The PDK used here is ASAP7 with modified .lib files: the timing, capacitance and power values were changed, while the .lef, .gds and wire RC files are unchanged. All results below are for the modified .lib, and differ from what the original PDK gives.

<file path="config.mk">
export PLATFORM = asap7
export DESIGN_NAME = freq_meter
export DESIGN_NICKNAME = d
export VERILOG_FILES = /design/src/rtl/freq_meter_pkg.sv /design/src/rtl/freq_meter_sync_edge.sv /design/src/rtl/freq_meter.sv
export SDC_FILE = /design/constraint.sdc
export NUM_CORES = 1
export LEC_CHECK = 0
export BC_NLDM_LIB_FILES = /design/modified/asap7sc7p5t_AO_RVT_FF_nldm_211120.lib /design/modified/asap7sc7p5t_INVBUF_RVT_FF_nldm_220122.lib /design/modified/asap7sc7p5t_OA_RVT_FF_nldm_211120.lib /design/modified/asap7sc7p5t_SIMPLE_RVT_FF_nldm_211120.lib /design/modified/asap7sc7p5t_SEQ_RVT_FF_nldm_220123.lib
export BUFFER_PORTS_ARGS = -buffer_cell BUFx3_ASAP7_75t_R
export CORE_AREA = 1 1 13.8 14
export CORNER = BC
export DETAILED_ROUTE_END_ITERATION = 8
export DIE_AREA = 0 0 14.8 15
export GPL_ROUTABILITY_DRIVEN = 1
export PLACE_DENSITY = 0.69
export SYNTH_ARGS = -nofsm -noshare
export SYNTH_HDL_FRONTEND = slang
export SYNTH_HIERARCHICAL = 1
export SYNTH_MINIMUM_KEEP_SIZE = 0
export SYNTH_SLANG_ARGS = --single-unit
</file>
<file path="constraint.sdc">
# times in ps, capacitances in fF
create_clock -name clk -period 527 [get_ports clk]
set_clock_uncertainty 15 [all_clocks]
set_input_delay 158.1 -clock clk [delete_from_list [all_inputs] [get_ports clk]]
set_output_delay 158.1 -clock clk [all_outputs]
set_load 2 [all_outputs]
</file>
<file path="src/rtl/freq_meter_pkg.sv">
// freq_meter_pkg
//    Definitions shared by the frequency meter: FSM state encoding, the
//    result width (the Hz format used by the frequency-word generators) and
//    the set of legal gate divisors.
package freq_meter_pkg;

   // Result width in Hz.
   localparam int unsigned FREQ_W = 32;

   // Measurement FSM states.
   typedef enum logic [1:0] {
      ST_IDLE = 2'd0,
      ST_GATE = 2'd1,
      ST_DONE = 2'd2
   } state_e;

   // Gate divisors supported by the meter (gate = CLKREF/div cycles).
   localparam logic [31:0] GATE_DIV_1    = 32'd1;
   localparam logic [31:0] GATE_DIV_10   = 32'd10;
   localparam logic [31:0] GATE_DIV_100  = 32'd100;
   localparam logic [31:0] GATE_DIV_1000 = 32'd1000;

   // True when div is one of the supported gate divisors.
   function automatic logic gate_div_legal(input logic [31:0] div);
      logic ok;
      case (div)
         GATE_DIV_1, GATE_DIV_10, GATE_DIV_100, GATE_DIV_1000: ok = 1'b1;
         default:                                              ok = 1'b0;
      endcase
      return ok;
   endfunction

endpackage

</file>
<file path="src/rtl/freq_meter_sync_edge.sv">
// sync_edge
//    Brings an asynchronous input into the clk domain through a 2-FF
//    synchronizer and emits a one-cycle pulse on each synchronized rising
//    edge. A third flop holds the previous synchronized level for the edge
//    compare, so the pulse never depends on the metastable first stage.
//    Latency from a d_i rising edge to pulse_o is 2-3 clk cycles.
// Ports:
//    clk      reference clock
//    rst_n    asynchronous active-low reset (all flops cleared)
//    d_i      asynchronous input
//    pulse_o  one-cycle pulse per rising edge of d_i
module sync_edge (
   input  logic clk,
   input  logic rst_n,
   input  logic d_i,
   output logic pulse_o
);

   logic meta_q;
   logic sync_q;
   logic sync_qq;

   // Synchronizer chain plus previous-level flop.
   always_ff @(posedge clk or negedge rst_n) begin
      if (!rst_n) begin
         meta_q  <= 1'b0;
         sync_q  <= 1'b0;
         sync_qq <= 1'b0;
      end else begin
         meta_q  <= d_i;
         sync_q  <= meta_q;
         sync_qq <= sync_q;
      end
   end

   // Both operands are flop outputs, so the pulse is clean for one cycle.
   assign pulse_o = sync_q & ~sync_qq;

endmodule

</file>
<file path="src/rtl/freq_meter.sv">
// freq_meter
//    Counts rising edges of an asynchronous input over a gate of
//    GATE_CYCLES = CLKREF/GATE_DIV clk cycles and reports edges*GATE_DIV,
//    i.e. the input frequency in Hz. Single-shot (start) or back-to-back
//    (cont) measurements; one dead cycle (DONE) between windows.
// Ports:
//    clk       reference clock, CLKREF Hz
//    rst_n     asynchronous active-low reset
//    sig_in    signal to measure (asynchronous, 0 .. CLKREF/4 Hz)
//    start     single-cycle measurement request, honoured only in IDLE
//    cont      continuous-mode level, checked in IDLE and in DONE
//    freq_out  last measured frequency in Hz, held until the next result
//    freq_vld  one-cycle pulse in the cycle freq_out takes a new value
//    busy      high while in GATE or DONE
module freq_meter
   import freq_meter_pkg::*;
#(
   parameter logic [31:0] CLKREF   = 32'd256_000_000,
   parameter logic [31:0] GATE_DIV = 32'd1
) (
   input  logic              clk,
   input  logic              rst_n,
   input  logic              sig_in,
   input  logic              start,
   input  logic              cont,
   output logic [FREQ_W-1:0] freq_out,
   output logic              freq_vld,
   output logic              busy
);

   localparam logic [31:0] GATE_CYCLES = CLKREF / GATE_DIV;

   // Elaboration-time parameter sanity.
   if (!gate_div_legal(GATE_DIV)) begin : g_div_illegal
      $error("freq_meter: GATE_DIV must be 1, 10, 100 or 1000");
   end
   if ((CLKREF % GATE_DIV) != 32'd0) begin : g_div_inexact
      $error("freq_meter: GATE_DIV must divide CLKREF exactly");
   end

   logic              edge_p;
   state_e            state_q;
   logic [31:0]       gate_cnt_q;
   logic [31:0]       edge_cnt_q;
   logic [FREQ_W-1:0] freq_out_q;
   logic              freq_vld_q;
   logic              busy_q;
   logic [FREQ_W-1:0] freq_scaled_d;

   sync_edge u_sync_edge (
      .clk     (clk),
      .rst_n   (rst_n),
      .d_i     (sig_in),
      .pulse_o (edge_p)
   );

   // Constant multiply; edge_cnt <= GATE_CYCLES/2 keeps the product < 2^32.
   assign freq_scaled_d = edge_cnt_q * GATE_DIV;

   // Measurement FSM with counters and registered outputs. busy_q is
   // written alongside every state change so it always equals
   // (state_q != ST_IDLE).
   always_ff @(posedge clk or negedge rst_n) begin
      if (!rst_n) begin
         state_q    <= ST_IDLE;
         gate_cnt_q <= 32'd0;
         edge_cnt_q <= 32'd0;
         freq_out_q <= 32'd0;
         freq_vld_q <= 1'b0;
         busy_q     <= 1'b0;
      end else begin
         freq_vld_q <= 1'b0;
         case (state_q)
            ST_IDLE: begin
               if (start || cont) begin
                  state_q    <= ST_GATE;
                  gate_cnt_q <= 32'd0;
                  edge_cnt_q <= 32'd0;
                  busy_q     <= 1'b1;
               end else begin
                  state_q <= ST_IDLE;
                  busy_q  <= 1'b0;
               end
            end
            ST_GATE: begin
               gate_cnt_q <= gate_cnt_q + 32'd1;
               if (edge_p) begin
                  edge_cnt_q <= edge_cnt_q + 32'd1;
               end else begin
                  edge_cnt_q <= edge_cnt_q;
               end
               // The last gate cycle still counts its edge (above).
               if (gate_cnt_q == GATE_CYCLES - 32'd1) begin
                  state_q <= ST_DONE;
               end else begin
                  state_q <= ST_GATE;
               end
               busy_q <= 1'b1;
            end
            ST_DONE: begin
               // Edges seen in this cycle are dropped: the window dead time.
               freq_out_q <= freq_scaled_d;
               freq_vld_q <= 1'b1;
               if (cont) begin
                  state_q    <= ST_GATE;
                  gate_cnt_q <= 32'd0;
                  edge_cnt_q <= 32'd0;
                  busy_q     <= 1'b1;
               end else begin
                  state_q <= ST_IDLE;
                  busy_q  <= 1'b0;
               end
            end
            default: begin
               state_q <= ST_IDLE;
               busy_q  <= 1'b0;
            end
         endcase
      end
   end

   assign freq_out = freq_out_q;
   assign freq_vld = freq_vld_q;
   assign busy     = busy_q;

endmodule

</file>
<file path="asap7_excerpts/config.mk">
# Excerpt of asap7/config.mk
# A value set with ?= is a default, which the design's own settings replace.
export DONT_USE_CELLS          = *x1p*_ASAP7* *xp*_ASAP7*
export DONT_USE_CELLS          += SDF* ICG*
export IO_PLACER_H             ?= M4
export IO_PLACER_V             ?= M5
export PLACE_DENSITY ?= 0.60
export MIN_ROUTING_LAYER       ?= M2
export MIN_CLK_ROUTING_LAYER   ?= M4
export MAX_ROUTING_LAYER       ?= M7
</file>
<file path="asap7_excerpts/tech.lef">
# Excerpt of asap7/lef/asap7_tech_1x_201209.lef
LAYER M2
  TYPE ROUTING ;
  DIRECTION HORIZONTAL ;
  WIDTH 0.018 ;
  PITCH 0.045 0.036 ;
END M2
LAYER M3
  TYPE ROUTING ;
  DIRECTION VERTICAL ;
  PITCH 0.036 ;
  WIDTH 0.018 ;
END M3
LAYER M4
  TYPE ROUTING ;
  DIRECTION HORIZONTAL ;
  PITCH 0.048 ;
  WIDTH 0.024 ;
END M4
LAYER M5
  TYPE ROUTING ;
  DIRECTION VERTICAL ;
  PITCH 0.048 ;
  WIDTH 0.024 ;
END M5
LAYER M6
  TYPE ROUTING ;
  DIRECTION HORIZONTAL ;
  PITCH 0.064 ;
  WIDTH 0.032 ;
END M6
LAYER M7
  TYPE ROUTING ;
  DIRECTION VERTICAL ;
  PITCH 0.064 ;
  WIDTH 0.032 ;
  TYPE ROUTING ;
  DIRECTION VERTICAL ;
END M7
# Excerpt of asap7/lef/asap7sc7p5t_28_R_1x_220121a.lef
SITE asap7sc7p5t
  CLASS CORE ;
  SIZE 0.054 BY 0.270 ;
END asap7sc7p5t
</file>
<file path="asap7_excerpts/setRC.tcl">
# Excerpt of asap7/setRC.tcl
# Resistance in kohm and capacitance in fF, per um of wire. Final timing uses extracted values instead.
set_layer_rc -layer M2 -resistance 4.62311E-02 -capacitance 1.84542E-01
set_layer_rc -layer M3 -resistance 3.63251E-02 -capacitance 1.53955E-01
set_layer_rc -layer M4 -resistance 2.03083E-02 -capacitance 1.89434E-01
set_layer_rc -layer M5 -resistance 1.93005E-02 -capacitance 1.71593E-01
set_layer_rc -layer M6 -resistance 1.18619E-02 -capacitance 1.76146E-01
set_layer_rc -layer M7 -resistance 1.25311E-02 -capacitance 1.47030E-01
set_wire_rc -signal -resistance 3.23151E-02 -capacitance 1.73323E-01
set_wire_rc -clock -resistance 5.13971E-02 -capacitance 1.44549E-01
</file>
<file path="asap7_excerpts/modified/cells.lib">
/* modified .lib (not the original values) */
/* An excerpt, not the whole library; the values are the modified ones that the flow read. It holds,
   for a selection of cell families, the type with the most instances after synthesis. It also
   covers part of the worst setup path after synthesis. Delay tables are given for some arcs of that
   path, cut to the rows and columns near its slews and loads. The other tables are samples, cut to
   their first index points. Units and nominal conditions, the same in each file, are given once.
   Everything else is left out. */
/* /design/modified/asap7sc7p5t_AO_RVT_FF_nldm_211120.lib (modified) */
library (asap7sc7p5t_AO_RVT_FF_nldm_211120) {
  delay_model : table_lookup;
  capacitive_load_unit (1,ff);
  leakage_power_unit : "1pW";
  time_unit : "1ps";
  voltage_unit : "1V";
  input_threshold_pct_fall : 50;
  input_threshold_pct_rise : 50;
  nom_voltage : 0.77;
  output_threshold_pct_fall : 50;
  output_threshold_pct_rise : 50;
  slew_lower_threshold_pct_fall : 10;
  slew_lower_threshold_pct_rise : 10;
  slew_upper_threshold_pct_fall : 90;
  slew_upper_threshold_pct_rise : 90;
  lu_table_template (delay_template_7x7_x1) {
    variable_1 : input_net_transition;
    variable_2 : total_output_net_capacitance;
  }
  cell (AO21x1_ASAP7_75t_R) {
    area : 0.08748;
    leakage_power () {
      value : 32.806;
    }
    pin (Y) {
      direction : output;
      function : "(A1 * A2) + (B)";
      timing () {
        related_pin : "A1";
        timing_sense : positive_unate;
        timing_type : combinational;
        cell_rise (delay_template_7x7_x1) {
          index_1 ("10, 20, 40");
          index_2 ("2.88, 5.76");
          values ( \
            "17.5646, 24.4732", \
            "18.9465, 25.8908", \
            "20.8263, 27.8426" \
          );
        }
      }
    }
    pin (A1) {
      direction : input;
      capacitance : 0.595208;
    }
    pin (A2) {
      direction : input;
      capacitance : 0.608806;
    }
    pin (B) {
      direction : input;
      capacitance : 0.609084;
    }
  }
}
/* /design/modified/asap7sc7p5t_INVBUF_RVT_FF_nldm_220122.lib (modified) */
library (asap7sc7p5t_INVBUF_RVT_FF_nldm_211120) {
  lu_table_template (delay_template_7x7_x1) {
    variable_1 : input_net_transition;
    variable_2 : total_output_net_capacitance;
  }
  cell (BUFx2_ASAP7_75t_R) {
    area : 0.0729;
    leakage_power () {
      value : 30.4425;
    }
    pin (Y) {
      direction : output;
      function : "A";
      timing () {
        related_pin : "A";
        timing_sense : positive_unate;
        timing_type : combinational;
        cell_rise (delay_template_7x7_x1) {
          index_1 ("5, 10, 20");
          index_2 ("2.88, 5.76, 11.52");
          values ( \
            "8.93602, 11.3557, 15.9341", \
            "9.84232, 12.2634, 16.841", \
            "11.4461, 13.8611, 18.438" \
          );
        }
      }
    }
    pin (A) {
      direction : input;
      capacitance : 0.652057;
    }
  }
  cell (INVx1_ASAP7_75t_R) {
    area : 0.04374;
    leakage_power () {
      value : 22.8313;
    }
    pin (Y) {
      direction : output;
      function : "!A";
      timing () {
        related_pin : "A";
        timing_sense : negative_unate;
        timing_type : combinational;
        cell_rise (delay_template_7x7_x1) {
          index_1 ("5, 10");
          index_2 ("0.72, 1.44");
          values ( \
            "4.7877, 6.60815", \
            "6.15016, 8.15834" \
          );
        }
      }
    }
    pin (A) {
      direction : input;
      capacitance : 0.820459;
    }
  }
}
/* /design/modified/asap7sc7p5t_OA_RVT_FF_nldm_211120.lib (modified) */
library (asap7sc7p5t_OA_RVT_FF_nldm_211120) {
  lu_table_template (delay_template_7x7_x1) {
    variable_1 : input_net_transition;
    variable_2 : total_output_net_capacitance;
  }
  power_lut_template (power_template_7x7_x1) {
    variable_1 : input_transition_time;
    variable_2 : total_output_net_capacitance;
  }
  cell (OA21x2_ASAP7_75t_R) {
    area : 0.10206;
    leakage_power () {
      value : 44.9893;
    }
    pin (Y) {
      direction : output;
      function : "(A1 * B) + (A2 * B)";
      timing () {
        related_pin : "A1";
        timing_sense : positive_unate;
        timing_type : combinational;
        cell_rise (delay_template_7x7_x1) {
          index_1 ("5, 10");
          index_2 ("1.44, 2.88");
          values ( \
            "10.0993, 11.7333", \
            "11.0429, 12.6774" \
          );
        }
      }
      internal_power () {
        related_pin : "B";
        when : "(!A1 * A2)";
        rise_power (power_template_7x7_x1) {
          index_1 ("5, 10");
          index_2 ("1.44, 2.88");
          values ( \
            "0.322806, 0.337745", \
            "0.314034, 0.327982" \
          );
        }
      }
    }
    pin (A1) {
      direction : input;
      capacitance : 0.834782;
    }
    pin (A2) {
      direction : input;
      capacitance : 0.875462;
    }
    pin (B) {
      direction : input;
      capacitance : 0.859033;
    }
  }
}
/* /design/modified/asap7sc7p5t_SIMPLE_RVT_FF_nldm_211120.lib (modified) */
library (asap7sc7p5t_SIMPLE_RVT_FF_nldm_250407) {
  lu_table_template (delay_template_7x7) {
    variable_1 : input_net_transition;
    variable_2 : total_output_net_capacitance;
  }
  power_lut_template (power_template_7x7) {
    variable_1 : input_transition_time;
    variable_2 : total_output_net_capacitance;
  }
  cell (AND2x2_ASAP7_75t_R) {
    area : 0.08748;
    pin (Y) {
      direction : output;
      function : "(A * B)";
      timing () {
        related_pin : "B";
        timing_sense : positive_unate;
        timing_type : combinational;
        cell_rise (delay_template_7x7) {
          index_1 ("5, 10, 20");
          index_2 ("1.44, 2.88");
          values ( \
            "8.73156, 10.2384", \
            "9.60444, 11.1047", \
            "11.2044, 12.7039" \
          );
        }
      }
    }
    pin (A) {
      direction : input;
      capacitance : 0.712564;
    }
    pin (B) {
      direction : input;
      capacitance : 0.727034;
    }
  }
  cell (AND3x1_ASAP7_75t_R) {
    area : 0.08748;
    cell_leakage_power : 23.8585;
    leakage_power () {
      value : 23.8585;
    }
    pin (Y) {
      direction : output;
      function : "(A * B * C)";
    }
    pin (A) {
      direction : input;
      capacitance : 0.823186;
    }
    pin (B) {
      direction : input;
      capacitance : 0.771683;
    }
    pin (C) {
      direction : input;
      capacitance : 0.813225;
    }
  }
  cell (NAND2x1_ASAP7_75t_R) {
    area : 0.08748;
    cell_leakage_power : 34.3207;
    leakage_power () {
      value : 34.3207;
    }
    pin (Y) {
      direction : output;
      function : "(!A) + (!B)";
      timing () {
        related_pin : "B";
        timing_sense : negative_unate;
        timing_type : combinational;
        cell_rise (delay_template_7x7) {
          index_1 ("10, 20");
          index_2 ("1.44, 2.88, 5.76, 11.52");
          values ( \
            "6.24733, 8.75083, 13.6266, 23.2189", \
            "8.0892, 10.8768, 15.7616, 25.3887" \
          );
        }
      }
    }
    pin (A) {
      direction : input;
      capacitance : 1.41346;
    }
    pin (B) {
      direction : input;
      capacitance : 1.41552;
    }
  }
  cell (NOR2x1_ASAP7_75t_R) {
    area : 0.08748;
    cell_leakage_power : 27.065;
    leakage_power () {
      value : 27.065;
    }
    pin (Y) {
      direction : output;
      function : "(!A * !B)";
      timing () {
        related_pin : "A";
        timing_sense : negative_unate;
        timing_type : combinational;
        cell_rise (delay_template_7x7) {
          index_1 ("5, 10, 20");
          index_2 ("0.72, 1.44");
          values ( \
            "5.01103, 6.40619", \
            "5.91112, 7.35081", \
            "7.07073, 8.78723" \
          );
        }
      }
    }
    pin (A) {
      direction : input;
      capacitance : 1.47074;
    }
    pin (B) {
      direction : input;
      capacitance : 1.49066;
    }
  }
  cell (OR3x1_ASAP7_75t_R) {
    area : 0.08748;
    cell_leakage_power : 37.8595;
    leakage_power () {
      value : 37.8595;
    }
    pin (Y) {
      direction : output;
      function : "(A) + (B) + (C)";
      timing () {
        related_pin : "A";
        timing_sense : positive_unate;
        timing_type : combinational;
        cell_rise (delay_template_7x7) {
          index_1 ("5, 10");
          index_2 ("0.72, 1.44");
          values ( \
            "8.98698, 10.8595", \
            "10.253, 12.1279" \
          );
        }
      }
      internal_power () {
        related_pin : "C";
        rise_power (power_template_7x7) {
          index_1 ("5, 10");
          index_2 ("0.72, 1.44");
          values ( \
            "0.540106, 0.557781", \
            "0.52666, 0.540715" \
          );
        }
      }
    }
    pin (A) {
      direction : input;
      capacitance : 0.679843;
    }
    pin (B) {
      direction : input;
      capacitance : 0.637714;
    }
    pin (C) {
      direction : input;
      capacitance : 0.672119;
    }
  }
  cell (TIEHIx1_ASAP7_75t_R) {
    area : 0.04374;
    cell_leakage_power : 0.588095;
    leakage_power () {
      value : 0.588095;
    }
    pin (H) {
      direction : output;
      function : "1";
    }
  }
  cell (XOR2x2_ASAP7_75t_R) {
    area : 0.16038;
    cell_leakage_power : 86.746;
    leakage_power () {
      value : 86.746;
    }
    pin (Y) {
      direction : output;
      function : "(A * !B) + (!A * B)";
      timing () {
        related_pin : "B";
        timing_sense : non_unate;
        timing_type : combinational;
        cell_rise (delay_template_7x7) {
          index_1 ("20, 40, 80");
          index_2 ("1.44, 2.88, 5.76");
          values ( \
            "30.0534, 32.8342, 37.5739", \
            "34.748, 37.5164, 42.2499", \
            "41.5913, 44.3634, 49.106" \
          );
        }
      }
    }
    pin (A) {
      direction : input;
      capacitance : 1.15516;
    }
    pin (B) {
      direction : input;
      capacitance : 1.25482;
    }
  }
}
/* /design/modified/asap7sc7p5t_SEQ_RVT_FF_nldm_220123.lib (modified) */
library (asap7sc7p5t_SEQ_RVT_FF_nldm_220123) {
  lu_table_template (delay_template_7x7) {
    variable_1 : input_net_transition;
    variable_2 : total_output_net_capacitance;
  }
  power_lut_template (passive_power_template_7x1) {
    variable_1 : input_transition_time;
  }
  cell (DFFASRHQNx1_ASAP7_75t_R) {
    area : 0.37908;
    leakage_power () {
      value : 133.47;
    }
    pin (QN) {
      direction : output;
      function : "IQN";
      timing () {
        related_pin : "CLK";
        timing_sense : non_unate;
        timing_type : rising_edge;
        cell_rise (delay_template_7x7) {
          index_1 ("5, 10");
          index_2 ("0.72, 1.44, 2.88");
          values ( \
            "22.5358, 24.6902, 28.2463", \
            "23.46, 25.6206, 29.1784" \
          );
        }
      }
    }
    pin (CLK) {
      direction : input;
      capacitance : 0.4629;
      internal_power () {
        when : "(!D * !RESETN * !SETN * !QN)";
        rise_power (passive_power_template_7x1) {
          index_1 ("5, 10");
          values ( \
            "0.357915, 0.352736" \
          );
        }
      }
    }
    pin (D) {
      direction : input;
      capacitance : 0.573555;
    }
    pin (RESETN) {
      direction : input;
      capacitance : 0.738676;
    }
    pin (SETN) {
      direction : input;
      capacitance : 1.0713;
    }
    ff (IQN,IQNN) {
      clear : "!SETN";
      clocked_on : "CLK";
      next_state : "!D";
      preset : "!RESETN";
    }
  }
}
</file>
# results with the modified .lib
Use of the excerpt's cells after synthesis
{"cell": "DFFASRHQNx1", "count": 103, "total_area_um2": 39.045}
{"cell": "INVx1", "count": 75, "total_area_um2": 3.280}
{"cell": "OR3x1", "count": 47, "total_area_um2": 4.112}
{"cell": "OA21x2", "count": 38, "total_area_um2": 3.878}
{"cell": "AND3x1", "count": 32, "total_area_um2": 2.799}
{"cell": "AO21x1", "count": 31, "total_area_um2": 2.712}
{"cell": "BUFx2", "count": 30, "total_area_um2": 2.187}
{"cell": "NAND2x1", "count": 26, "total_area_um2": 2.274}
{"cell": "AND2x2", "count": 18, "total_area_um2": 1.575}
{"cell": "NOR2x1", "count": 9, "total_area_um2": 0.787}
{"cell": "XOR2x2", "count": 8, "total_area_um2": 1.283}
{"cell": "TIEHIx1", "count": 2, "total_area_um2": 0.087}
{"cell": "other types (19)", "count": 131, "total_area_um2": 16.125}
{"cell": "all cells", "count": 550, "total_area_um2": 80.146}

Slew, load and delay along the worst setup path after synthesis
No wires, ideal clock.
{"block": "synth_launch", "path_type": "input port to flip-flop", "input_arrival_ps": 158.1}
{"cell": "AO21x1", "arc": "B to Y", "edge_in_out": "fall to fall", "input_slew_ps": 0.0, "fanout": 2, "output_load_fF": 2.14, "arc_delay_ps": 16.1}
{"cell": "NAND2x1", "arc": "B to Y", "edge_in_out": "fall to rise", "input_slew_ps": 12.5, "fanout": 5, "output_load_fF": 3.61, "arc_delay_ps": 10.5}
{"cell": "BUFx2", "arc": "A to Y", "edge_in_out": "rise to rise", "input_slew_ps": 17.0, "fanout": 10, "output_load_fF": 6.95, "arc_delay_ps": 14.3}
{"cell": "AO21x1", "arc": "A1 to Y", "edge_in_out": "rise to rise", "input_slew_ps": 13.9, "fanout": 4, "output_load_fF": 4.14, "arc_delay_ps": 21.1}
{"cell": "XOR2x2", "arc": "B to Y", "edge_in_out": "rise to rise", "input_slew_ps": 24.6, "fanout": 1, "output_load_fF": 0.73, "arc_delay_ps": 29.8}
{"cell": "AND2x2", "arc": "B to Y", "edge_in_out": "rise to rise", "input_slew_ps": 7.6, "fanout": 1, "output_load_fF": 0.57, "arc_delay_ps": 8.3}
{"block": "synth_path_end", "arrival_ps": 258.2, "required_time_ps": 503.2, "setup_slack_ps": 245.0}

# results with the modified .lib
==> results.py <==
metrics = {
    "synthesis": {
        "yosysWarnings": 33,
        "yosysTopAreaCellShare": 0.487,
        "synth_top_cell_by_area": "DFFASRHQNx1",
        "yosysMostFrequentCell": "DFFASRHQNx1",
        "ys_types": 31,
        "synth_seq_cells": 103,
        "ys_top_cells_by_area": "DFFASRHQNx1, OR3x1, OA21x2",
        "synth_flop_cell": "DFFASRHQNx1",
        "synth.avg_cell_area_sq_um": 0.146,
        "netlist_area_sq_um": 80.1,
        "synthCells": 550,
        "synth-seq-area-share": 0.487,
        "synthArstFlopShare": 1.00,
        "synth_common_cells": "DFFASRHQNx1, INVx1, OR3x1",
    },
    "pwr": {
        "power_mw": 0.517,
        "cellPowerDensity_mw_per_mm2": 5720,
        "pwr-share-seq": 0.466,
        "ir_drop_mv": 2.82,
        "pwr-share-clk": 0.361,
        "switching_power_mw": 0.163,
        "pwr-share-comb": 0.173,
        "power_leakage_nw": 21.6,
        "p_int_mw": 0.354,
        "swShare": 0.315,
    },
    "route": {
        "wl_per_cell_um": 1.87,
        "drcViolationCount": 0,
        "via_per_inst": 6.92,
        "drtIter0Drc": 128,
        "first_pass_iters": 4,
        "routed_wl_mm": 1.44,
        "vias": 5332,
        "ant_nets": 0,
    },
    "clock_network": {
        "cts_tree": "done",
        "cts_root_buffer": "BUFx4",
        "cts_resized": 0,
        "cts_made_buffers": 9,
        "cts_buffer_depth": 2,
        "cts_max_level": 3,
        "clk_latency_ps": 30,
        "clkTransAtPathRegs_ps": 13,
        "post-cts-setup-buffers": 0,
        "postCtsHoldBufs": 0,
        "numClockSinks": 103,
    },
    "setup_path": {
        "end_kind": "flop",
        "timing.rr.start": "state_q[1]$_DFF_PN0_",
        "startpoint": "cont",
        "worstPathMaxFanout": 30,
        "worstPathArrival_ps": 334,
        "path_depth": 6,
        "crit_type": "in -> reg",
        "crit_family": "compound AO/OA/AOI/OAI gates",
        "r2r-end": "edge_cnt_q[13]$_DFFE_PN0P_",
        "crit_chain": "BUFx3 > AO21x1 > NAND2x1 > AOI21x1 > XNOR2x2 > AND2x2",
        "r2r_cells": 5,
        "cp-start-kind": "primary input",
        "worst-path-buf-inv": 1,
        "worstPathRequired_ps": 532,
        "cp_slowest_stage_delay_ps": 54,
        "crit_path_end": "edge_cnt_q[13]$_DFFE_PN0P_",
        "cp_slowest_cell": "AOI21x1",
        "ff2ff_setup_slack_ps": 269,
    },
    "global_route": {
        "gr-total-overflow": 0,
        "gr-usage-m2": 0.185,
        "grt_pass1_wl_mm": 2.34,
        "gr-usage-all-layers": 0.0807,
        "grt_busiest_layer": "M2",
        "grtUsagem4": 0.0161,
        "grt_pass1_vias": 5011,
        "grt_max_degree": 104,
        "use_m3": 0.167,
    },
    "floorplanning": {
        "fp.dieArea_sq_um": 222,
        "rows": 47,
        "initial_core_util": 0.496,
        "ios": 39,
        "fp.dieH_um": 15,
        "die_x_um": 14.8,
        "core_area_sq_um": 162,
    },
    "job": {
        "cap_violations": 0,
    },
    "timing": {
        "hold_viol_final": 0,
        "relSlewSlack": 0.470,
        "drv_slew": 0,
        "fmax_mhz": 3040,
        "rsz0062_at_grt": "false",
        "finalCritPeriodShare": 0.625,
        "period_needed_ps": 329,
        "setup-violations-final": 0,
        "tightest_slew_ps": 169,
        "finalSetupTns_ps": 0,
        "fin_hold_ws_ps": 5.44,
    },
    "cells_and_area": {
        "n_fill_cell": 837,
        "final_nets": 676,
        "diodes": 0,
        "drive_gt1_frac": 0.234,
        "syn2layout_area_growth_pct": 12.8,
    },
    "min_path": {
        "min_path_type": "reg -> reg",
        "min_path_cells": 1,
    },
    "placed_design": {
        "hpwl_mm": 1.02,
        "port_buffers": 38,
        "gp_congestion": 0.516,
    },
    "run_status": {
        "status": "finished, final reports clean",
    },
}
==> cells in the final DEF, fill, tap and decap left out, types with 2 or more instances in the layout <==
| cell type | synthesis | final |
|---|---|---|
| AND5x1 | 6 | 6 |
| OR3x1 | 47 | 47 |
| AND4x1 | 8 | 8 |
| OR5x1 | 8 | 8 |
| NAND2x1 | 26 | 26 |
| OA31x2 | 5 | 5 |
| TIEHIx1 | 2 | 103 |
| DFFASRHQNx1 | 103 | 103 |
| INVx3 | 0 | 2 |
| NOR2x1 | 9 | 9 |
| INVx2 | 0 | 2 |
| OAI21x1 | 22 | 22 |
| INVx1 | 75 | 75 |
| XOR2x2 | 8 | 8 |
| AO21x1 | 31 | 31 |
| BUFx3 | 1 | 40 |
| OA21x2 | 38 | 38 |
| OR2x2 | 12 | 12 |
| AOI211x1 | 5 | 5 |
| AND3x1 | 32 | 32 |
| AND2x2 | 18 | 18 |
| NOR3x1 | 3 | 3 |
| BUFx4 | 0 | 9 |
| XNOR2x2 | 3 | 3 |
| BUFx16f | 0 | 2 |
| OR4x1 | 31 | 31 |
| AO31x2 | 5 | 5 |
| OA211x2 | 8 | 8 |
| AOI21x1 | 9 | 9 |
==> power by group through the flow <==
stage | combinational (mW) | clock [mW] | sequential, mW
after floorplan | 0.0796 | 0 | 0.242
after global placement | 0.0866 | 0 | 0.245
after detailed placement | 0.0889 | 0 | 0.246
after CTS | 0.0892 | 0.189 | 0.241
after global routing | 0.0929 | 0.197 | 0.242
final | 0.0893 | 0.187 | 0.241
==> sequential cells by signal, indices dropped and copies added, names as in the netlist <==
signal and flops:
u_sync_edge/meta_q 1, freq_vld 1, gate_cnt_q 32, u_sync_edge/sync_q 1, busy 1, edge_cnt_q 32
u_sync_edge/sync_qq 1, state_q 2, freq_out 32
==> cell families after synthesis <==
kind of cell              Yosys count  share of synthesized area
AOI/OAI and AO/OA                 124                      0.181
xor gates and xnor gates           11                     0.0220
buffers and inverters             108                     0.0722
DFF                               103                      0.487
other                               2                    0.00109
and+or+nand+nor                   202                      0.236
==> layout make-up <==
class | instances | area [sq um] | area share
tie | 103 | 4.51 | 0.0498
clock inverter | 5 | 0.365 | 0.00403
inverter | 76 | 3.37 | 0.0373
timing repair buffer | 41 | 3.82 | 0.0423
sequential | 103 | 39.0 | 0.432
tap | 94 | 2.74 | 0.0303
clock buffer | 11 | 1.31 | 0.0145
multi-input combinational | 337 | 35.2 | 0.390
==> worst reg2reg max path, delay by kind of cell, from the launching register on <==
family	cells	stage delay, ps
AND/OR/NAND/NOR	2	55
AO/OA/AOI/OAI	2	92
flip-flops	1	53
XOR/XNOR	1	34
==> worst min-delay path by stage <==
stage                                            start                            to  slack [ps]
after global placement    u_sync_edge/meta_q$_DFF_PN0_  u_sync_edge/sync_q$_DFF_PN0_           5
after global routing      u_sync_edge/meta_q$_DFF_PN0_  u_sync_edge/sync_q$_DFF_PN0_           6
after CTS                 u_sync_edge/meta_q$_DFF_PN0_  u_sync_edge/sync_q$_DFF_PN0_           5
after detailed placement  u_sync_edge/meta_q$_DFF_PN0_  u_sync_edge/sync_q$_DFF_PN0_           5
after floorplan           u_sync_edge/meta_q$_DFF_PN0_  u_sync_edge/sync_q$_DFF_PN0_           5
final                     u_sync_edge/meta_q$_DFF_PN0_  u_sync_edge/sync_q$_DFF_PN0_           5
==> metrics by stage <==
step | utilization | instances | setup WS [ps] | instance area (sq um)
2_1_floorplan | - | 651 | 245 | 84.6
3_3_place_gp | 0.547 | 753 | 172 | 88.4
3_5_place_dp | 0.549 | 754 | 171 | 88.7
4_1_cts | 0.559 | 770 | 201 | 90.4
5_1_grt | 0.559 | 770 | 197 | 90.4
6_report | 0.559 | 770 | 198 | 90.4
==> routing by layer <==
layer | vias up | wire length, um | part of all wire
M2 | 2995 | 538 | 0.37
M7 | - | 0 | 0
M5 | 2 | 42 | 0.029
M6 | 0 | 0 | 0
M3 | 265 | 747 | 0.52
M4 | 36 | 111 | 0.077
M1 | 2034 | - | -
No activity file was read; power rests on OpenSTA's default activity.
